`config.mk`:
```
export PLATFORM = ihp-sg13g2
export DESIGN_NAME = fma_norm_round
export DESIGN_NICKNAME = d
export VERILOG_FILES = /design/src/rtl/fma_norm_round_pkg.sv /design/src/rtl/fma_norm_round_lzc.sv /design/src/rtl/fma_norm_round.sv
export SDC_FILE = /design/constraint.sdc
export NUM_CORES = 1
export LEC_CHECK = 0
export BUFFER_PORTS_ARGS = -buffer_cell sg13g2_buf_2
export CAP_MARGIN = 10
export CELL_PAD_IN_SITES_DETAIL_PLACEMENT = 0
export CELL_PAD_IN_SITES_GLOBAL_PLACEMENT = 1
export CORE_ASPECT_RATIO = 1.75
export CORE_UTILIZATION = 25
export CTS_CLUSTER_DIAMETER = 30
export DETAILED_ROUTE_END_ITERATION = 6
export GPL_TIMING_DRIVEN = 0
export PLACE_DENSITY_LB_ADDON = 0.08
export SETUP_SLACK_MARGIN = 0.3
export SKIP_LAST_GASP = 1
export SLEW_MARGIN = 20
export SYNTH_ARGS = -nofsm -noshare
export SYNTH_HDL_FRONTEND = slang
export SYNTH_SLANG_ARGS = --single-unit
```
`constraint.sdc`:
```
create_clock -name clk -period 2.2 [get_ports clk]
set_input_delay 0.22 -clock clk [delete_from_list [all_inputs] [get_ports clk]]
set_output_delay 0.22 -clock clk [all_outputs]
set_load 0.02 [all_outputs]
```
`src/rtl/fma_norm_round_pkg.sv`:
```
// Shared constants and types for the FMA post-addition normalize/round stage.
//   DEF_*        default datapath widths used by fma_norm_round
//   FLAG_*       bit positions inside out_flags
//   flags_t      packed view of out_flags: {overflow, underflow, inexact, zero}
package fma_norm_round_pkg;

    localparam int DEF_ADDER_WIDTH = 48;
    localparam int DEF_MAN_WIDTH   = 23;
    localparam int DEF_EXP_WIDTH   = 8;

    localparam int FLAG_OVERFLOW   = 3;
    localparam int FLAG_UNDERFLOW  = 2;
    localparam int FLAG_INEXACT    = 1;
    localparam int FLAG_ZERO       = 0;

    typedef struct packed {
        logic overflow;
        logic underflow;
        logic inexact;
        logic zero;
    } flags_t;

endpackage

```
`src/rtl/fma_norm_round_lzc.sv`:
```
// Combinational leading-zero counter.
//   value  in   WIDTH          vector to scan from the MSB
//   lz     out  clog2(WIDTH)   number of zeros above the leading one;
//                              an all-zero vector reports WIDTH-1 so that the
//                              normalizing shift never exceeds the vector width
module fma_norm_round_lzc #(
    parameter int WIDTH = 48
) (
    input  logic [WIDTH-1:0]         value,
    output logic [$clog2(WIDTH)-1:0] lz
);

    localparam int LZW = $clog2(WIDTH);

    // Ascending scan: the highest set bit is the last one to write lz.
    always_comb begin
        lz = LZW'(WIDTH - 1);
        for (int i = 0; i < WIDTH; i++) begin
            if (value[i]) begin
                lz = LZW'(WIDTH - 1 - i);
            end
        end
    end

endmodule

```
`src/rtl/fma_norm_round.sv`:
```
// FMA post-addition stage: complement fix-up, leading-zero normalize,
// round-to-nearest-even and exponent overflow/underflow handling, as a
// 3-stage pipeline (fix-up -> normalize -> round/output register).
//   clk, rst            clock, synchronous active-high reset
//   in_valid/in_ready   input handshake; beat moves when both are high
//   sum, cout           raw adder result
//   sticky_in           OR of bits lost during alignment
//   effective_op        1 = effective subtraction
//   sign_in, exp_in     sign of larger operand, signed biased exponent of sum MSB
//   out_valid/out_ready output handshake
//   out_sign/exp/man    rounded result, hidden bit dropped
//   out_flags           {overflow, underflow, inexact, zero}
// Valid/ready: a beat transfers on a rising edge where valid & ready are both
// high; the whole pipeline advances together when the output slot is empty or
// being consumed, so in_ready equals that advance condition and out_* hold
// still while out_valid & ~out_ready.
module fma_norm_round
    import fma_norm_round_pkg::*;
#(
    parameter int ADDER_WIDTH = DEF_ADDER_WIDTH,
    parameter int MAN_WIDTH   = DEF_MAN_WIDTH,
    parameter int EXP_WIDTH   = DEF_EXP_WIDTH
) (
    input  logic                   clk,
    input  logic                   rst,
    input  logic                   in_valid,
    output logic                   in_ready,
    input  logic [ADDER_WIDTH-1:0] sum,
    input  logic                   cout,
    input  logic                   sticky_in,
    input  logic                   effective_op,
    input  logic                   sign_in,
    input  logic [EXP_WIDTH+1:0]   exp_in,
    output logic                   out_valid,
    input  logic                   out_ready,
    output logic                   out_sign,
    output logic [EXP_WIDTH-1:0]   out_exp,
    output logic [MAN_WIDTH-1:0]   out_man,
    output logic [3:0]             out_flags
);

    // One guard bit beyond the port exponent so +1 / -lz / +1 never wrap.
    localparam int XW  = EXP_WIDTH + 3;
    localparam int LZW = $clog2(ADDER_WIDTH);
    localparam int GB  = ADDER_WIDTH - 2 - MAN_WIDTH;   // guard bit index
    localparam logic signed [XW-1:0] EXP_MAX = XW'((1 << EXP_WIDTH) - 1);

    logic advance;
    assign advance  = ~out_valid | out_ready;
    assign in_ready = advance;

    // ---------------- S1: complement / carry fix-up ----------------
    logic signed [XW-1:0]   exp_ext, fix_exp;
    logic [ADDER_WIDTH-1:0] fix_mag;
    logic                   fix_sign, fix_sticky, fix_zero;

    assign exp_ext = {exp_in[EXP_WIDTH+1], exp_in};

    always_comb begin
        fix_mag    = sum;
        fix_exp    = exp_ext;
        fix_sign   = sign_in;
        fix_sticky = sticky_in;
        if (!effective_op && cout) begin
            fix_mag    = {1'b1, sum[ADDER_WIDTH-1:1]};
            fix_exp    = exp_ext + XW'(1);
            fix_sticky = sticky_in | sum[0];
        end else if (effective_op && !cout) begin
            // No carry on subtraction means the result went negative.
            fix_mag  = ~sum + ADDER_WIDTH'(1);
            fix_sign = ~sign_in;
        end
        fix_zero = (fix_mag == '0) && !fix_sticky;
        // Exact cancellation under RNE yields +0.
        if (fix_zero) begin
            fix_sign = effective_op ? 1'b0 : sign_in;
        end
    end

    logic                   s1_valid, s1_sign, s1_sticky, s1_zero;
    logic signed [XW-1:0]   s1_exp;
    logic [ADDER_WIDTH-1:0] s1_mag;

    // ---------------- S2: normalize ----------------
    logic [LZW-1:0] lz;

    fma_norm_round_lzc #(.WIDTH(ADDER_WIDTH)) u_lzc (
        .value (s1_mag),
        .lz    (lz)
    );

    logic                   s2_valid, s2_sign, s2_sticky, s2_zero;
    logic signed [XW-1:0]   s2_exp;
    logic [ADDER_WIDTH-1:0] s2_mag;

    // ---------------- S3: round and exceptions ----------------
    logic [MAN_WIDTH-1:0] frac;
    logic [MAN_WIDTH:0]   frac_sum;
    logic                 guard, st, inc;
    logic signed [XW-1:0] rnd_exp;

    assign frac     = s2_mag[ADDER_WIDTH-2 -: MAN_WIDTH];
    assign guard    = s2_mag[GB];
    assign st       = (|s2_mag[GB-1:0]) | s2_sticky;
    assign inc      = guard & (st | frac[0]);
    assign frac_sum = {1'b0, frac} + {{MAN_WIDTH{1'b0}}, inc};
    // Fraction carry-out leaves frac_sum[MAN_WIDTH-1:0] == 0 already.
    assign rnd_exp  = s2_exp + $signed({{(XW-1){1'b0}}, frac_sum[MAN_WIDTH]});

    logic [EXP_WIDTH-1:0] res_exp;
    logic [MAN_WIDTH-1:0] res_man;
    flags_t               res_flags;

    always_comb begin
        res_exp   = '0;
        res_man   = '0;
        res_flags = '0;
        if (s2_zero) begin
            res_flags.zero = 1'b1;
        end else if (rnd_exp >= EXP_MAX) begin
            res_exp            = '1;
            res_flags.overflow = 1'b1;
            res_flags.inexact  = 1'b1;
        end else if (rnd_exp <= 0) begin
            res_flags.underflow = 1'b1;
            res_flags.inexact   = 1'b1;
        end else begin
            res_exp           = rnd_exp[EXP_WIDTH-1:0];
            res_man           = frac_sum[MAN_WIDTH-1:0];
            res_flags.inexact = guard | st;
        end
    end

    // ---------------- Pipeline registers ----------------
    always_ff @(posedge clk) begin
        if (rst) begin
            s1_valid  <= 1'b0;
            s1_sign   <= 1'b0;
            s1_sticky <= 1'b0;
            s1_zero   <= 1'b0;
            s1_exp    <= '0;
            s1_mag    <= '0;
            s2_valid  <= 1'b0;
            s2_sign   <= 1'b0;
            s2_sticky <= 1'b0;
            s2_zero   <= 1'b0;
            s2_exp    <= '0;
            s2_mag    <= '0;
            out_valid <= 1'b0;
            out_sign  <= 1'b0;
            out_exp   <= '0;
            out_man   <= '0;
            out_flags <= '0;
        end else if (advance) begin
            s1_valid  <= in_valid;
            s1_sign   <= fix_sign;
            s1_sticky <= fix_sticky;
            s1_zero   <= fix_zero;
            s1_exp    <= fix_exp;
            s1_mag    <= fix_mag;

            s2_valid  <= s1_valid;
            s2_sign   <= s1_sign;
            s2_sticky <= s1_sticky;
            s2_zero   <= s1_zero;
            s2_exp    <= s1_exp - $signed({{(XW-LZW){1'b0}}, lz});
            s2_mag    <= s1_mag << lz;

            out_valid <= s2_valid;
            if (s2_valid) begin
                out_sign  <= s2_sign;
                out_exp   <= res_exp;
                out_man   <= res_man;
                out_flags <= res_flags;
            end
        end
    end

endmodule

```
`ihp-sg13g2_excerpts/config.mk`:
```
# From ihp-sg13g2/config.mk (excerpt)
# A value set with ?= is a default, which the design's own settings replace.
export DONT_USE_CELLS += \
sg13g2_lgcp_1 \
sg13g2_sighold \
sg13g2_slgcp_1 \
sg13g2_dfrbp_2
export IO_PLACER_V ?= Metal2
export IO_PLACER_H ?= Metal3
export CORE_MARGIN ?= 17.5
export PLACE_DENSITY ?= 0.65
export MIN_ROUTING_LAYER    ?= Metal2
export MAX_ROUTING_LAYER    ?= Metal5
```
`ihp-sg13g2_excerpts/tech.lef`:
```
# From ihp-sg13g2/lef/sg13g2_tech.lef (excerpt)
LAYER Metal2
  TYPE ROUTING ;
  DIRECTION VERTICAL ;
  PITCH 0.48 ;
  WIDTH 0.20 ;
END Metal2
LAYER Metal3
  TYPE ROUTING ;
  DIRECTION HORIZONTAL ;
  PITCH 0.42 ;
  WIDTH 0.20 ;
END Metal3
LAYER Metal4
  TYPE ROUTING ;
  DIRECTION VERTICAL ;
  PITCH 0.48 ;
  WIDTH 0.20 ;
END Metal4
LAYER Metal5
  TYPE ROUTING ;
  DIRECTION HORIZONTAL ;
  PITCH 0.42 ;
  WIDTH 0.20 ;
END Metal5
# From ihp-sg13g2/lef/sg13g2_stdcell.lef (excerpt)
SITE CoreSite
  CLASS CORE ;
  SIZE 0.48 BY 3.78 ;
END CoreSite
```
`ihp-sg13g2_excerpts/setRC.tcl`:
```
# From ihp-sg13g2/setRC.tcl (excerpt)
# Resistance in kohm and capacitance in pF, per um of wire. Final timing uses extracted values instead.
set_layer_rc -layer Metal2 -resistance 2.53519E-03 -capacitance 1.69121E-04
set_layer_rc -layer Metal3 -resistance 1.54329E-03 -capacitance 1.82832E-04
set_layer_rc -layer Metal4 -resistance 6.31424E-04 -capacitance 1.66454E-04
set_layer_rc -layer Metal5 -resistance 6.84051E-04 -capacitance 8.57431E-05
set_wire_rc -signal -resistance 2.07259E-03 -capacitance 1.73072E-04
set_wire_rc -clock -resistance 2.48603E-03 -capacitance 1.44812E-04
```
`ihp-sg13g2_excerpts/cells.lib`:
```
/* An excerpt, not the whole library; the values are those that the flow read. Cells: for some kinds
   of gate, the type with the most total area after synthesis (run 1). It also covers part of the
   worst setup path after synthesis (run 1). Some of that path's arcs have their delay table, with
   only the index points near the path's slews and loads. Where several tables fit an arc's edges,
   the slowest sets its delay; tables that set no delay on this path are left out. Further tables
   are examples, with their first few index points only. Other cells, attributes and tables are
   omitted. */
/* ihp-sg13g2/lib/sg13g2_stdcell_typ_1p20V_25C.lib */
library (sg13g2_stdcell_typ_1p20V_25C) {
  delay_model : table_lookup;
  capacitive_load_unit (1,pf);
  leakage_power_unit : "1pW";
  time_unit : "1ns";
  voltage_unit : "1V";
  nom_temperature : 25;
  nom_voltage : 1.2;
  operating_conditions (sg13g2_stdcell_typ_1p20V_25C) {
    process : 1;
    temperature : 25;
    voltage : 1.2;
  }
  power_lut_template (POWER_7x7ds1) {
    variable_1 : input_transition_time;
    variable_2 : total_output_net_capacitance;
  }
  lu_table_template (TIMING_DELAY_7x7ds1) {
    variable_1 : input_net_transition;
    variable_2 : total_output_net_capacitance;
  }
  power_lut_template (passive_POWER_7x1ds1) {
    variable_1 : input_transition_time;
  }
  cell (sg13g2_buf_1) {
    area : 7.2576;
    cell_leakage_power : 110.317;
    pin (X) {
      direction : "output";
      function : "A";
    }
    pin (A) {
      direction : "input";
      capacitance : 0.00226339;
    }
  }
  cell (sg13g2_buf_4) {
    area : 14.5152;
    pin (X) {
      direction : "output";
      function : "A";
      timing () {
        related_pin : "A";
        timing_sense : positive_unate;
        timing_type : combinational;
        cell_rise (TIMING_DELAY_7x7ds1) {
          index_1 ("0.0186, 0.0966");
          index_2 ("0.001, 0.0936");
          values ( \
            "0.0708627, 0.146472", \
            "0.112562, 0.189354" \
          );
        }
      }
    }
    pin (A) {
      direction : "input";
      capacitance : 0.00370215;
    }
  }
  cell (sg13g2_dfrbpq_1) {
    area : 48.9888;
    cell_leakage_power : 510.516;
    pin (Q) {
      direction : "output";
      function : "IQ";
      timing () {
        related_pin : "CLK";
        timing_sense : non_unate;
        timing_type : rising_edge;
        cell_rise (TIMING_DELAY_7x7ds1) {
          index_1 ("0.0186, 0.0966");
          index_2 ("0.001, 0.0234");
          values ( \
            "0.156312, 0.221556", \
            "0.193883, 0.259702" \
          );
        }
      }
    }
    pin (CLK) {
      direction : "input";
      capacitance : 0.00276968;
      internal_power () {
        rise_power (passive_POWER_7x1ds1) {
          index_1 ("0.0186, 0.0966");
          values ( \
            "0.0110468, 0.0106605" \
          );
        }
      }
    }
    pin (D) {
      direction : "input";
      capacitance : 0.00141962;
    }
    pin (RESET_B) {
      direction : "input";
      capacitance : 0.00508666;
    }
    ff (IQ,IQN) {
      clear : "RESET_B'";
      clocked_on : "CLK";
      next_state : "D";
    }
  }
  cell (sg13g2_mux2_1) {
    area : 18.144;
    cell_leakage_power : 246.339;
    pin (X) {
      direction : "output";
      function : "(!S*A0)+(S*A1)";
      timing () {
        related_pin : "S";
        timing_sense : negative_unate;
        timing_type : combinational;
        when : "(A0 * !A1)";
        cell_fall (TIMING_DELAY_7x7ds1) {
          index_1 ("0.0186, 0.0966, 0.174");
          index_2 ("0.001, 0.0234, 0.039");
          values ( \
            "0.138607, 0.204684, 0.240811", \
            "0.171992, 0.237997, 0.274246", \
            "0.193266, 0.259153, 0.295551" \
          );
        }
      }
      internal_power () {
        related_pin : "S";
        rise_power (POWER_7x7ds1) {
          index_1 ("0.0186, 0.0966, 0.174");
          index_2 ("0.001, 0.0234, 0.039");
          values ( \
            "0.00907677, 0.00945737, 0.00948487", \
            "0.00898543, 0.00934673, 0.00940513", \
            "0.00895423, 0.00924473, 0.00930633" \
          );
        }
      }
    }
    pin (A0) {
      direction : "input";
      capacitance : 0.00278055;
    }
    pin (A1) {
      direction : "input";
      capacitance : 0.00288461;
    }
    pin (S) {
      direction : "input";
      capacitance : 0.00505031;
    }
  }
  cell (sg13g2_nor2_1) {
    area : 7.2576;
    cell_leakage_power : 82.9235;
    pin (Y) {
      direction : "output";
      function : "!(A+B)";
    }
    pin (A) {
      direction : "input";
      capacitance : 0.00304068;
    }
    pin (B) {
      direction : "input";
      capacitance : 0.00291906;
    }
  }
  cell (sg13g2_nor2b_2) {
    area : 12.7008;
    pin (Y) {
      direction : "output";
      function : "!(A+!B_N)";
      timing () {
        related_pin : "B_N";
        timing_sense : positive_unate;
        timing_type : combinational;
        cell_rise (TIMING_DELAY_7x7ds1) {
          index_1 ("0.0186, 0.0966, 0.174");
          index_2 ("0.001, 0.0468");
          values ( \
            "0.0785573, 0.213982", \
            "0.116584, 0.252127", \
            "0.14183, 0.278166" \
          );
        }
      }
    }
    pin (A) {
      direction : "input";
      capacitance : 0.00567165;
    }
    pin (B_N) {
      direction : "input";
      capacitance : 0.00268047;
    }
  }
  cell (sg13g2_o21ai_1) {
    area : 9.072;
    pin (Y) {
      direction : "output";
      function : "!((A1+A2)*B1)";
      timing () {
        related_pin : "A2";
        timing_sense : negative_unate;
        timing_type : combinational;
        cell_rise (TIMING_DELAY_7x7ds1) {
          index_1 ("0.0186, 0.0966");
          index_2 ("0.001, 0.0234, 0.039");
          values ( \
            "0.0584838, 0.216364, 0.323736", \
            "0.0878974, 0.251992, 0.359716" \
          );
        }
      }
    }
    pin (A1) {
      direction : "input";
      capacitance : 0.00337155;
    }
    pin (A2) {
      direction : "input";
      capacitance : 0.0033406;
    }
    pin (B1) {
      direction : "input";
      capacitance : 0.00320963;
    }
  }
}
```
* Yosys cells after proc, flatten, opt, wreduce, memory -nomap -nowiden
Index checks and enable logic that the tools add are counted.
Storage, ports and cells: output and inout bits 38, register bits 162, word-level logic and storage cells 111, input port bits 66
Operators by class: shift-type cells 1, reduce and logical (&&, ||, !) cells 9, bitwise operators 9, $lt $le $gt $ge 2, muxes and demuxes 68, add/subtract/negate cells 5
Operator list (count):
- $mux 6 | 32
- $mux 48 | 2
- $mux 23 | 3
- $add 48x1->48 const B | 1
- $logic_not 48->1 | 1
- $not 48->48 | 1
- $shl 48x6->47 | 1
- $mux 4 | 8
- $add 23x1->24 | 1
- $mux 8 | 3
- $reduce_or 23->1 | 1
- $mux 3 | 5
- $mux 1 | 12
- $add 10x2->11 const B | 1
- $add 11x2->11 | 1
- $ge 11x9->1 const B | 1
- $le 11x1->1 const B | 1
- $mux 11 | 1
- $sub 11x7->11 | 1
- $or 1x1->1 | 5
- $mux 2 | 2
- $logic_and 1x1->1 | 3
- $logic_not 1->1 | 3
- $not 1->1 | 2
- 2 further kinds | 2

* Depth between registers and ports, before layout
Gate-level depths: netlist (run 1).
depth after elaboration 48, mapped depth 18, gate-level depth less buffers 11

* Hierarchy
Synthesis (run 1) repeated with hierarchy kept, for this count alone.
Unflattened totals: cells, all modules 1810, area total of the unflattened synthesis 25360.0 um2
Modules (own cells, without submodules):
- fma_norm_round | sequential area each 7936.2 um2, cells an instance 1697, area each 24295.0 um2, instances 1
- fma_norm_round_lzc | sequential area each 0.0 um2, cells an instance 113, area each 1065.0 um2, instances 1

* Worst setup path before layout (run 1)
OpenSTA, ideal clock, no wires.
kind reg2reg, start reg s2_mag[25], end reg out_man[14], slack -0.157 ns, arrival time 2.229 ns, cell stages (with the launch flop) 18, required time 2.073 ns, cell sequence dfrbpq_1 -> buf_8 -> and4_1 -> buf_8 -> and4_1 -> buf_8 -> and4_1 -> buf_8 -> nand4_1 -> nor3_2 -> mux2_1 -> o21ai_1 -> buf_4 -> nor2b_2 -> nand3_1 -> buf_4 -> buf_16 -> o21ai_1
Between the ends: word-level cells in the longest chain between the ends 6, elaborated cells on any way between the ends 7, classes of those cells add/sub (2); order compare (2); mux (3)
Ends and longest elaborated chain:
- from (decl) | RTL line fma_norm_round.sv:94 | logic [ADDER_WIDTH-1:0] s2_mag;
- from (signal assigned) | RTL line fma_norm_round.sv:167 | s2_mag <= s1_mag << lz;
- $add 23x1->24 (*) | RTL line fma_norm_round.sv:106 | assign frac_sum = {1'b0, frac} + {{MAN_WIDTH{1'b0}}, inc};
- $add 11x2->11 | RTL line fma_norm_round.sv:108 | assign rnd_exp = s2_exp + $signed({{(XW-1){1'b0}}, frac_sum[MAN_WIDTH]});
- $le 11x1->1 | RTL line fma_norm_round.sv:124 | end else if (rnd_exp <= 0) begin
- $mux 23 | RTL line fma_norm_round.sv:124
- $mux 23 (*) | RTL line fma_norm_round.sv:120 | end else if (rnd_exp >= EXP_MAX) begin
- $mux 23 (*) | RTL line fma_norm_round.sv:118 | if (s2_zero) begin
- to (signal assigned) | RTL line fma_norm_round.sv:173 | out_man <= res_man;
- to (decl) | RTL line fma_norm_round.sv:38 | output logic [MAN_WIDTH-1:0] out_man,
Mark *: on every way between the ends. The rest lies on a longest branch, timed or not. A chain may end at the register's enable or synchronous reset.

* Final worst setup path (run 1)
start reg s1_mag[5], end reg s2_exp[7]
Between the ends: word-level cells in the longest chain between the ends 44
Ends and longest elaborated chain:
- from (decl) | RTL line fma_norm_round.sv:82 | logic [ADDER_WIDTH-1:0] s1_mag;
- from (signal assigned) | RTL line fma_norm_round.sv:160 | s1_mag <= fix_mag;
- $mux 3 (3 in a row) | RTL line fma_norm_round_lzc.sv:19 | if (value[i]) begin
- $mux 4 (8 in a row) | RTL line fma_norm_round_lzc.sv:19
- $mux 6 (32 in a row) | RTL line fma_norm_round_lzc.sv:19
- $sub 11x7->11 | RTL line fma_norm_round.sv:166 | s2_exp <= s1_exp - $signed({{(XW-LZW){1'b0}}, lz});
- to (signal assigned) | RTL line fma_norm_round.sv:166
- to (decl) | RTL line fma_norm_round.sv:93 | logic signed [XW-1:0] s2_exp;
Every way passes these cells.

* The excerpt's cells in the synthesized netlist (run 1)
Instances and area:
- dfrbpq_1 | count 162, total area 7936.2 um2
- mux2_1 | count 94, total area 1705.5 um2
- nor2_1 | count 227, total area 1647.5 um2
- buf_1 | count 196, total area 1422.5 um2
- o21ai_1 | count 143, total area 1297.3 um2
- buf_4 | count 23, total area 333.8 um2
- nor2b_2 | count 1, total area 12.7 um2
- other types (28) | count 988, total area 11307.6 um2
- all cells | count 1834, total area 25663.1 um2

* Worst setup path after synthesis (run 1), arc by arc
OpenSTA, ideal clock, no wires.
Launch: kind reg2reg, launch clock arrival 0.0000 ns
Arc by arc:
- dfrbpq_1 | pins CLK->Q, transitions rise->rise, input transition 0.0000 ns, load 0.0087 pF, arc delay 0.1698 ns, output arrival 0.1698 ns
- buf_8 | pins A->X, transitions rise->rise, input transition 0.0467 ns, load 0.0145 pF, arc delay 0.0748 ns, output arrival 0.2446 ns
- and4_1 | pins C->X, transitions rise->rise, input transition 0.0222 ns, load 0.0087 pF, arc delay 0.1656 ns, output arrival 0.4102 ns
- buf_8 | pins A->X, transitions rise->rise, input transition 0.0606 ns, load 0.0139 pF, arc delay 0.0813 ns, output arrival 0.4915 ns
- and4_1 | pins D->X, transitions rise->rise, input transition 0.0225 ns, load 0.0087 pF, arc delay 0.1696 ns, output arrival 0.6611 ns
- buf_8 | pins A->X, transitions rise->rise, input transition 0.0610 ns, load 0.0102 pF, arc delay 0.0801 ns, output arrival 0.7412 ns
- and4_1 | pins D->X, transitions rise->rise, input transition 0.0208 ns, load 0.0087 pF, arc delay 0.1690 ns, output arrival 0.9102 ns
- buf_8 | pins A->X, transitions rise->rise, input transition 0.0609 ns, load 0.0139 pF, arc delay 0.0815 ns, output arrival 0.9916 ns
- nand4_1 | pins D->Y, transitions rise->fall, input transition 0.0226 ns, load 0.0175 pF, arc delay 0.2153 ns, output arrival 1.2069 ns
- nor3_2 | pins A->Y, transitions fall->rise, input transition 0.2250 ns, load 0.0132 pF, arc delay 0.1748 ns, output arrival 1.3817 ns
- mux2_1 | pins S->X, transitions rise->fall, input transition 0.1310 ns, load 0.0032 pF, arc delay 0.1878 ns, output arrival 1.5694 ns
- o21ai_1 | pins A2->Y, transitions fall->rise, input transition 0.0359 ns, load 0.0039 pF, arc delay 0.0853 ns, output arrival 1.6548 ns
- buf_4 | pins A->X, transitions rise->rise, input transition 0.0771 ns, load 0.0236 pF, arc delay 0.1208 ns, output arrival 1.7756 ns
- nor2b_2 | pins B_N->Y, transitions rise->rise, input transition 0.0426 ns, load 0.0062 pF, arc delay 0.1056 ns, output arrival 1.8812 ns
- nand3_1 | pins C->Y, transitions rise->fall, input transition 0.0482 ns, load 0.0036 pF, arc delay 0.0825 ns, output arrival 1.9637 ns
- buf_4 | pins A->X, transitions fall->fall, input transition 0.0657 ns, load 0.0401 pF, arc delay 0.1124 ns, output arrival 2.0761 ns
- buf_16 | pins A->X, transitions fall->fall, input transition 0.0460 ns, load 0.0328 pF, arc delay 0.0818 ns, output arrival 2.1579 ns
- o21ai_1 | pins A1->Y, transitions fall->rise, input transition 0.0230 ns, load 0.0014 pF, arc delay 0.0713 ns, output arrival 2.2292 ns
End of the path: arrival time 2.2292 ns, required time 2.0726 ns, slack -0.1566 ns

==> out/qor.yml, run 1 <==
drt-wirelength-per-cell_um: 39.7
dp.cells: 2189
ys_seq_area_share_pct: 30.9
synth_largest_type_area_fraction_pct: 30.9
maxSlewViolCount: 0
hold_depth: 3
multi_input_area_sq_um: 15300
grt_max_degree: 17
rrSetupSlack_ps: -500
place_congestion: 0.487
cts_tree: "built"
cts_root_buffer: "buf_16"
grt_pass1_vias: 15100
synth.area.top_cells: "dfrbpq_1, mux2_1, mux4_1, nor2_1, buf_1"
ys_ff_latch: 162
power_leakage_nw: 4370
finalHoldViolations: 0
arrival_ps: 2880
wl_metal3_mm: 30.5
ys_types: 35
syn_inst: 1834
final_nets: 2489
min_from: "in_valid"
antenna_left: 0
antenna_found_initial: 1
start_util_pct: 25.3
finalNonFillerCells: 2424
coreArea_sq_um: 102000
hold_class: "input pin to flop"
rsz0062_at_grt: "yes"
synth_area_sq_um: 25700
numClockSinks: 162
remaining_drc_errors: 0
r2r_end: "s2_exp[7]"
yosysWarnings: 1
outcome: "complete, but fails checks"
num-fill-cells: 6794
synth_flop_cell: "dfrbpq_1"
grt_overflow: 0
max_cap_violations: 0
worst_pin_slew_ps: 468
irDropWorstVdd_mv: 10.7
drt_iter0_markers: 1236
cts_hold_buf: 0
viasPerCell: 6.42
register_area_sq_um: 7940
dr_total_vias: 15600
min_to: "s1_valid"
rows: 111
p_per_area_nw_per_um2: 378
die_width_um: 277
die_h_um: 459
slew_headroom_pct: 81.3
start_kind: "flop"
tap_cells: 0
grt_pass1_wl_mm: 132
crit_type: "flop to flop"
synth_common_cells: "nor2_1, buf_1, nand2_1, dfrbpq_1, o21ai_1"
track_usage_pct: 9.82
fin_crit_ps: 2700
die_area_sq_um: 127000
io_pins: 104
clkLatencyLatePin_ps: 310
clock_path_buffers: 3
drtPass1Iterations: 5
syn_to_final_growth_pct: 36.3
holdWs_ps: 97.2
hpwl_mm: 78.9
worst_slack_ps: -499
cts_buffers: 49
setup-tns-final_ps: -25700
fin_worst_skew_ps: 18.7
metal4_wirelength_mm: 9.68
final_layout_size_suffix_gt1_share_pct: 20.3
port_buffers: 54
crit_path_max_fanout: 5
timing.rr.start: "s1_mag[5]"
violations: "max-fanout violations, negative setup slack"
reg2reg_depth: 24
synth_largest_area_cell: "dfrbpq_1"
wirelength_mm: 96.2
place_ws_ps: -1840
drv_fanout: 1
finalSetupViolations: 88
post-route-period-util_pct: 123
htree_levels: 5
synth.most_common_cell: "nor2_1"
wl_metal2_mm: 56.0
final_core_util_pct: 34.5
cp-end-kind: "flop"
required_ps: 2380
synth_area_per_cell_sq_um: 14.0
max_freq_ghz: 0.370
clk_pin_slew_ps: 20
==> cells by family after synthesis <==
group                     share of synthesized area [%]
DFF                                                30.9
other                                            0.0283
muxes                                              13.2
and+or+nand+nor                                    24.9
buffers and inverters                              11.0
xor gates and xnor gates                           4.81
AOI/OAI and AO/OA                                  15.1
==> how the worst max path moves through the flow <==
stage,from,to,slack (ps)
after floorplan,s2_mag[23],out_man[14],-60
after global placement,s1_mag[2],s2_mag[32],-1140
after detailed placement,s1_mag[39],s2_mag[33],-1840
after CTS,s1_mag[5],s2_mag[43],-410
after global routing,s1_mag[5],s2_exp[7],-670
final,s1_mag[5],s2_exp[7],-500
==> critical path, stage by stage, from the launching register on <==
cell	delay, ps
dfrbpq_2	180
buf_8	70
buf_16	60
inv_1	30
a221oi_1	210
o21ai_1	210
a221oi_1	180
buf_2	130
buf_1	80
buf_1	70
buf_1	80
buf_1	80
buf_1	60
buf_1	60
buf_1	60
buf_1	70
o21ai_1	70
a21oi_2	100
nand3_1	120
a221oi_1	170
o21ai_1	100
buf_2	110
buf_8	80
or2_1	100
a21oi_1	70
==> placed cells by master, fill, tap and decap left out, drive strengths merged, types with 44 or more instances in the layout <==
master and n:
a221oi 59, nand2 163, nand3 48, nor2 227, mux2 94, xnor2 51
mux4 44, o21ai 143, tiehi 162, nor3 98, a21oi 125, inv 56
dfrbpq 162, buf 707
==> state kept, by name (all words and copies together) (netlist names) <==
name,count
s1_sticky,1
s1_sign,1
s2_sign,1
s2_mag,47
out_flags,4
s1_mag,48
s1_valid,1
s2_exp,11
s1_zero,1
s2_zero,1
out_exp,8
out_sign,1
s2_valid,1
out_valid,1
out_man,23
s1_exp,11
s2_sticky,1
==> report_power, final <==
group	internal [mW]	switching [mW]
clock network	3.23	1.26
registers	4.39	0.0869
logic	2.20	2.04
==> per-stage QoR <==
| stage | power, mW | cell area (sq um) |
|---|---|---|
| 3_3_place_gp | 7.57 | 27600 |
| 3_5_place_dp | 7.73 | 28600 |
| 5_1_grt | 13.8 | 35000 |
| 2_1_floorplan | 6.70 | 27100 |
| 6_report | 13.2 | 35000 |
| 4_1_cts | 12.9 | 33700 |
==> cell type report <==
type / instances / share of cell area (%)
inverter: 54 / 0.856
clock inverter: 2 / 0.0311
sequential: 162 / 22.7
tie: 162 / 3.36
multi-input combinational: 1336 / 43.9
timing repair buffer: 377 / 13.7
buffer: 281 / 9.16
clock buffer: 49 / 6.35
antenna: 1 / 0.0156
==> per-layer routing <==
metal,vias up,global-route usage (%),share of wire (%)
Metal2,7326,28.2,58
Metal3,654,11.0,32
Metal4,8,2.02,10
Metal1,7584,-,-
Metal5,-,0,0.0031
==> repair_timing <==
item / CTS / global route
resized for setup: 334 / 101
endpoints found under the hold margin: 0 / 0
pin swaps: 91 / 64
endpoints found under the setup margin: 163 / 138
setup buffers: 123 / 60
No activity file was read; power rests on OpenSTA's default activity.
==> run 2: changes to the inputs <==
--- a/config.mk
+++ b/config.mk
@@ -7,7 +7,7 @@
 export LEC_CHECK = 0
 export BUFFER_PORTS_ARGS = -buffer_cell sg13g2_buf_2
 export CAP_MARGIN = 10
-export CELL_PAD_IN_SITES_DETAIL_PLACEMENT = 0
+export CELL_PAD_IN_SITES_DETAIL_PLACEMENT = 1
 export CELL_PAD_IN_SITES_GLOBAL_PLACEMENT = 1
 export CORE_ASPECT_RATIO = 1.75
 export CORE_UTILIZATION = 25
==> out/qor.yml, run 2 (same netlist as run 1, synthesis figures left out) <==
dp.cells: 2189  # unchanged
remaining_drc_errors: 0  # unchanged
grt_pass1_vias: 15500  # +2.4%
cts_root_buffer: "buf_16"
io_pins: 104  # unchanged
die_width_um: 277  # unchanged
arrival_ps: 2830  # -50 ps
start_kind: "flop"
min_to: "s1_valid"
place_congestion: 0.487  # unchanged
track_usage_pct: 10.0  # +0.22 points
numClockSinks: 162  # unchanged
final_common_cell: "buf_1"
clk_pin_slew_ps: 20  # about the same
clkLatencyLatePin_ps: 300  # about the same
port_buffers: 54  # unchanged
finalHoldViolations: 0  # unchanged
final_cell_mix: "buf_1, nor2_1, buf_2"
fin_worst_skew_ps: 4.63  # -14.1 ps
violations: "max-fanout violations, negative setup slack"
max_cap_violations: 0  # unchanged
largest_reg_flops: 48  # unchanged
regMostFlops: "s1_mag"
fin_crit_ps: 2640  # -54.6 ps
wirelength_mm: 98.4  # +2.3%
dr_total_vias: 15800  # +1.4%
gr-usage-metal2_pct: 29.3  # +1.1 points
min_from: "in_valid"
grt_overflow: 0  # unchanged
final_layout_size_suffix_gt1_share_pct: 20.3  # +0.057 points
drt-wirelength-per-cell_um: 40.5  # +1.9%
die_area_sq_um: 127000  # unchanged
crit_path_cell_trace: "buf_8 -> buf_16 -> nor2_2 -> a221oi_1 -> o21ai_1 -> a221oi_1 -> buf_2 -> o21ai_1 -> buf_4 -> buf_8 -> buf_16 -> buf_4 -> buf_16 -> mux4_1 -> mux2_1 -> mux2_2 -> mux2_1 -> a221oi_1 -> nor2_1"
max_stage_delay_ps: 270  # +60 ps
rows: 111  # unchanged
worst_pin_slew_ps: 457  # -10.3 ps
power_leakage_nw: 4200  # -4.0%
finalNonFillerCells: 2432  # +0.33%
drv_fanout: 2  # +1
grt.metal3_usage_pct: 11.1  # +0.085 points
grt_pass1_wl_mm: 136  # +2.9%
crit_path_max_fanout: 8  # +3
finalSetupViolations: 91  # +3.4%
required_ps: 2380  # about the same
hold_depth: 3  # unchanged
final_nets: 2497  # +0.32%
irDropWorstVdd_mv: 8.38  # -22%
reg2reg_depth: 19  # -21%
cp-end-kind: "flop"
rrSetupSlack_ps: -440  # +50 ps
cts_buffers: 49  # unchanged
htree_levels: 5  # unchanged
antenna_left: 0  # unchanged
drt_iter0_markers: 1175  # -4.9%
cts_tree: "built"
grt.metal4_usage_pct: 1.80  # -0.22 points
crit_type: "flop to flop"
coreArea_sq_um: 102000  # unchanged
start_util_pct: 25.3  # unchanged
register_area_sq_um: 7940  # about the same
clock_path_buffers: 3  # unchanged
rsz0062_at_grt: "yes"
hold_class: "input pin to flop"
r2r_end: "s2_mag[42]"
tap_cells: 0  # unchanged
post-route-period-util_pct: 120  # -2.5 points
grt_max_degree: 17  # unchanged
place_ws_ps: -1830  # +5.41 ps
grt.busiest_layer: "Metal2"
num-fill-cells: 7331  # +7.9%
viasPerCell: 6.49  # +1.0%
slew_headroom_pct: 81.8  # +0.41 points
maxSlewViolCount: 0  # unchanged
outcome: "complete, but fails checks"
syn_to_final_growth_pct: 37.4
max_freq_ghz: 0.378  # +2.1%
multi_input_area_sq_um: 15300  # about the same
hpwl_mm: 80.4  # +1.8%
cts_hold_buf: 0  # unchanged
reg_top3: "s1_mag (48), s2_mag (47), out_man (23)"
cp_slowest_cell: "o21ai_1"
drtPass1Iterations: 4  # -1
antenna_found_initial: 1  # unchanged
die_h_um: 459  # unchanged
p_per_area_nw_per_um2: 378  # about the same
worst_slack_ps: -445  # +54.6 ps
timing.rr.start: "s1_mag[5]"
-- run 2: worst max path at each step --
stage | cells past startpoint | start | slack (ps) | to
6_report | 19 | s1_mag[5] | -440 | s2_mag[42]
5_1_grt | 18 | s1_mag[2] | -600 | s2_mag[40]
4_1_cts | 19 | s1_mag[5] | -430 | s2_mag[40]
3_5_place_dp | 21 | s1_mag[39] | -1830 | s2_mag[33]
3_3_place_gp | 15 | s1_mag[2] | -1140 | s2_mag[32]
2_1_floorplan | 17 | s2_mag[23] | -60 | out_man[14]
-- run 2: routing by layer --
metal | vias to the layer above | wire length (um)
Metal5 | - | 11
Metal2 | 7528 | 58700
Metal4 | 8 | 8800
Metal1 | 7614 | -
Metal3 | 636 | 30900
-- run 2: metrics by stage --
step           area, sq um  hold slack, ps  power [mW]  setup TNS [ps]  utilization [%]
6_report             35300             107        13.3          -27040             34.7
5_1_grt              35300            50.5        13.8          -41280             34.7
4_1_cts              34200            52.9        13.1          -23110             33.7
3_5_place_dp         28600             275        7.74         -140770             28.2
3_3_place_gp         27600             273        7.57          -66020             27.2
2_1_floorplan        27100             273        6.70           -1160                -
-- run 2: layout make-up --
type	instances	share of cell area (%)
clock buffer	49	6.30
multi-input combinational	1336	43.5
timing repair buffer	385	14.3
buffer	281	9.10
inverter	54	0.859
sequential	162	22.5
clock inverter	2	0.0309
antenna	1	0.0154
tie	162	3.33
-- run 2: worst max-delay path: cells and delay by family (launching register included) --
family          cells  cell delay (ps)
flops               1              180
buf+inv             8              800
mux                 4              650
simple gates        2               90
compound gates      5              820
-- run 2: power by group --
group | switching (mW) | internal, mW
sequential | 0.0875 | 4.39
clock | 1.27 | 3.23
combinational | 2.09 | 2.26
total | 3.44 | 9.88
-- run 2: timing repair --
| action | in CTS | in global routing |
|---|---|---|
| resized for setup | 366 | 101 |
| setup endpoints to repair | 163 | 150 |
| setup buffers | 155 | 36 |
| pin swaps | 88 | 89 |
==> run 3: changes to the inputs <==
--- a/config.mk
+++ b/config.mk
@@ -5,6 +5,7 @@
 export SDC_FILE = /design/constraint.sdc
 export NUM_CORES = 1
 export LEC_CHECK = 0
+export ABC_AREA = 1
 export BUFFER_PORTS_ARGS = -buffer_cell sg13g2_buf_2
 export CAP_MARGIN = 10
 export CELL_PAD_IN_SITES_DETAIL_PLACEMENT = 1
==> constraint.sdc (replaced) <==
create_clock -name clk -period 3.1 [get_ports clk]
set_input_delay 0.31 -clock clk [delete_from_list [all_inputs] [get_ports clk]]
set_output_delay 0.31 -clock clk [all_outputs]
set_load 0.02 [all_outputs]
==> out/qor.yml, run 3 <==
outcome: "complete, but fails checks"
violations: "max-fanout violations, negative setup slack"
wl_metal2_mm: 47.6  # -19%
drv_fanout: 1  # -1
clkLatencyLatePin_ps: 310  # about the same
synth_largest_area_cell: "dfrbpq_1"
power_leakage_nw: 3490  # -17%
hpwl_mm: 63.5  # -21%
worst_pin_slew_ps: 362  # -95.4 ps
synth_compound_area_share_pct: 20.2  # +5.1 points
ys_seq_area_share_pct: 35.6  # +4.7 points
path_common_cell: "buf_1"
antenna_left: 0  # unchanged
grt_pass1_vias: 14900  # -4.0%
io_pins: 104  # unchanged
syn_to_final_growth_pct: 44.0
worst_slack_ps: -1170  # -726 ps
synth_area_per_cell_sq_um: 11.9  # -15%
yosysWarnings: 1  # unchanged
largest_reg_flops: 48  # unchanged
p_per_area_nw_per_um2: 277  # -27%
cp_slowest_cell: "dfrbpq_2"
remaining_drc_errors: 0  # unchanged
final_cell_mix: "buf_1, nand2_1, o21ai_1"
regMostFlops: "s1_mag"
track_usage_pct: 9.12  # -0.92 points
die_width_um: 261  # -6.0%
synth_common_cells: "nand2_1, o21ai_1, a21oi_1, dfrbpq_1, inv_1"
cp_num_cells: 55  # +36
crit_family: "buffers and inverters"
viasPerCell: 5.77  # -11%
finalHoldViolations: 0  # unchanged
fin_crit_ps: 4270  # +1630 ps
rsz0062_at_grt: "yes"
cts_tree: "built"
required_ps: 3280  # +900 ps
setup-tns-final_ps: -48710  # -21670 ps
dp.cells: 2233  # +2.0%
crit_type: "flop to flop"
n_antenna_cell: 0  # -1
reg2reg_depth: 55  # +36
htree_levels: 5  # unchanged
register_area_sq_um: 7950  # +0.14%
wirelength_mm: 79.5  # -19%
numClockSinks: 162  # unchanged
max_stage_delay_ps: 190  # -80 ps
cts_buffers: 49  # unchanged
synth.most_common_cell: "nand2_1"
rows: 104  # -6.3%
synth-simple-area-share_pct: 33.2  # +8.2 points
synth.area.mux_share_pct: 0  # -13 points
ys_types: 39  # +11%
max_freq_ghz: 0.234  # -38%
reg_top3: "s1_mag (48), s2_mag (47), out_man (23)"
cts_root_buffer: "buf_16"
drt-wirelength-per-cell_um: 31.1  # -23%
finalSetupViolations: 98  # +7.7%
slew_headroom_pct: 85.6  # +3.8 points
synthXorXnorAreaFrac_pct: 1.82  # -3.0 points
cp-end-kind: "flop"
irDropWorstVdd_mv: 12.8  # +53%
tap_cells: 0  # unchanged
drt_iter0_markers: 848  # -28%
hold_class: "input pin to flop"
grt_max_degree: 17  # unchanged
timing.rr.start: "s2_mag[23]"
clk_pin_slew_ps: 20  # about the same
start_kind: "flop"
clock_path_buffers: 3  # unchanged
final_common_cell: "buf_1"
crit_path_end: "out_man[12]"
die_h_um: 430  # -6.3%
drtPass1Iterations: 5  # +1
synth_area_sq_um: 22300  # -13%
post-route-period-util_pct: 138  # +18 points
ys_ff_latch: 162  # unchanged
highest_layer: "Metal4"
syn_inst: 1870  # +2.0%
finalNonFillerCells: 2557  # +5.1%
num-fill-cells: 6645  # -9.4%
die_area_sq_um: 112000  # -12%
r2r_end: "out_man[12]"
rrSetupSlack_ps: -1170  # -730 ps
maxSlewViolCount: 0  # unchanged
fin_worst_skew_ps: 22.4  # +17.8 ps
cts_hold_buf: 0  # unchanged
synth_flop_cell: "dfrbpq_1"
grt_pass1_wl_mm: 113  # -17%
wl_metal3_mm: 25.7  # -17%
metal4_wirelength_mm: 6.18  # -30%
critPathBufInv: 40  # +32
port_buffers: 95  # +76%
worstSetupStartpoint: "s2_mag[23]"
min_from: "rst"
synth_comb_area_leader: "simple AND/OR/NAND/NOR gates"
hold_depth: 3  # unchanged
crit_path_max_fanout: 3  # -5
max_cap_violations: 0  # unchanged
start_util_pct: 25.2  # -0.11 points
final_nets: 2622  # +5.0%
grt_overflow: 0  # unchanged
arrival_ps: 4450  # +1620 ps
dr_total_vias: 14800  # -6.5%
multi_input_area_sq_um: 13300  # -13%
coreArea_sq_um: 88500  # -13%
synth_largest_type_area_fraction_pct: 35.6  # +4.7 points
synth.area.top_cells: "dfrbpq_1, nand2_1, o21ai_1, a21oi_1, nand3_1"
antenna_found_initial: 0  # -1
final_layout_size_suffix_gt1_share_pct: 23.3  # +3.0 points
place_congestion: 0.497  # +2.1%
-- run 3: through the flow --
stage               hold WS, ps  power, mW  util (%)  setup WS, ps  area (sq um)
finish                      184       8.89      36.2         -1170         32100
CTS                         142       8.63      33.9          -947         30000
detailed placement          288       5.07      28.8         -1500         25500
floorplan                   266       4.35         -          -503         23800
global placement            279       4.96      27.9         -1460         24700
global route               88.7       9.29      36.2         -1400         32100
-- run 3: worst min-delay path by stage --
stage,to,slack (ps)
floorplan,s2_sticky,270
global placement,s1_valid,280
detailed placement,out_sign,290
CTS,s2_exp[10],140
global route,s2_exp[10],90
finish,s2_exp[10],180
-- run 3: tightest hold or removal path, stage by stage --
cell,delay (ps)
buf_8,50
a21oi_1,30
nor2b_1,60
-- run 3: report_power, final --
| part | total [mW] | internal [mW] | switching (mW) |
|---|---|---|---|
| Sequential | 3.24 | 3.14 | 0.105 |
| Clock | 3.19 | 2.29 | 0.889 |
| Combinational | 2.47 | 1.03 | 1.44 |
| Total | 8.89 | 6.46 | 2.43 |
-- run 3: layer usage --
| layer | global-route usage [%] | vias to the layer above |
|---|---|---|
| Metal5 | 0 | - |
| Metal4 | 2.01 | 0 |
| Metal3 | 10.5 | 350 |
| Metal2 | 26.0 | 6906 |
| Metal1 | - | 7510 |
-- run 3: repair_timing --
action,4_1_cts,5_1_grt
endpoints found under the setup margin,114,117
pin swaps,100,137
cloned,0,0
gates resized for setup,183,243
setup buffers,169,103
-- run 3: layout make-up --
| cell class | count | share of cell area (%) |
|---|---|---|
| clock inverters | 2 | 0.0339 |
| repair buffers | 474 | 15.1 |
| multi-input cells | 1409 | 41.6 |
| inverters | 160 | 3.01 |
| tie cells | 162 | 3.67 |
| plain buffers | 138 | 4.88 |
| clock buffers | 50 | 6.95 |
| flip-flops and latches | 162 | 24.8 |
-- run 3: cell families after synthesis --
group | Yosys count
AND/OR/NAND/NOR | 899
AO/OA/AOI/OAI | 482
other | 1
XOR/XNOR | 28
flip-flops | 162
buffers and inverters | 298
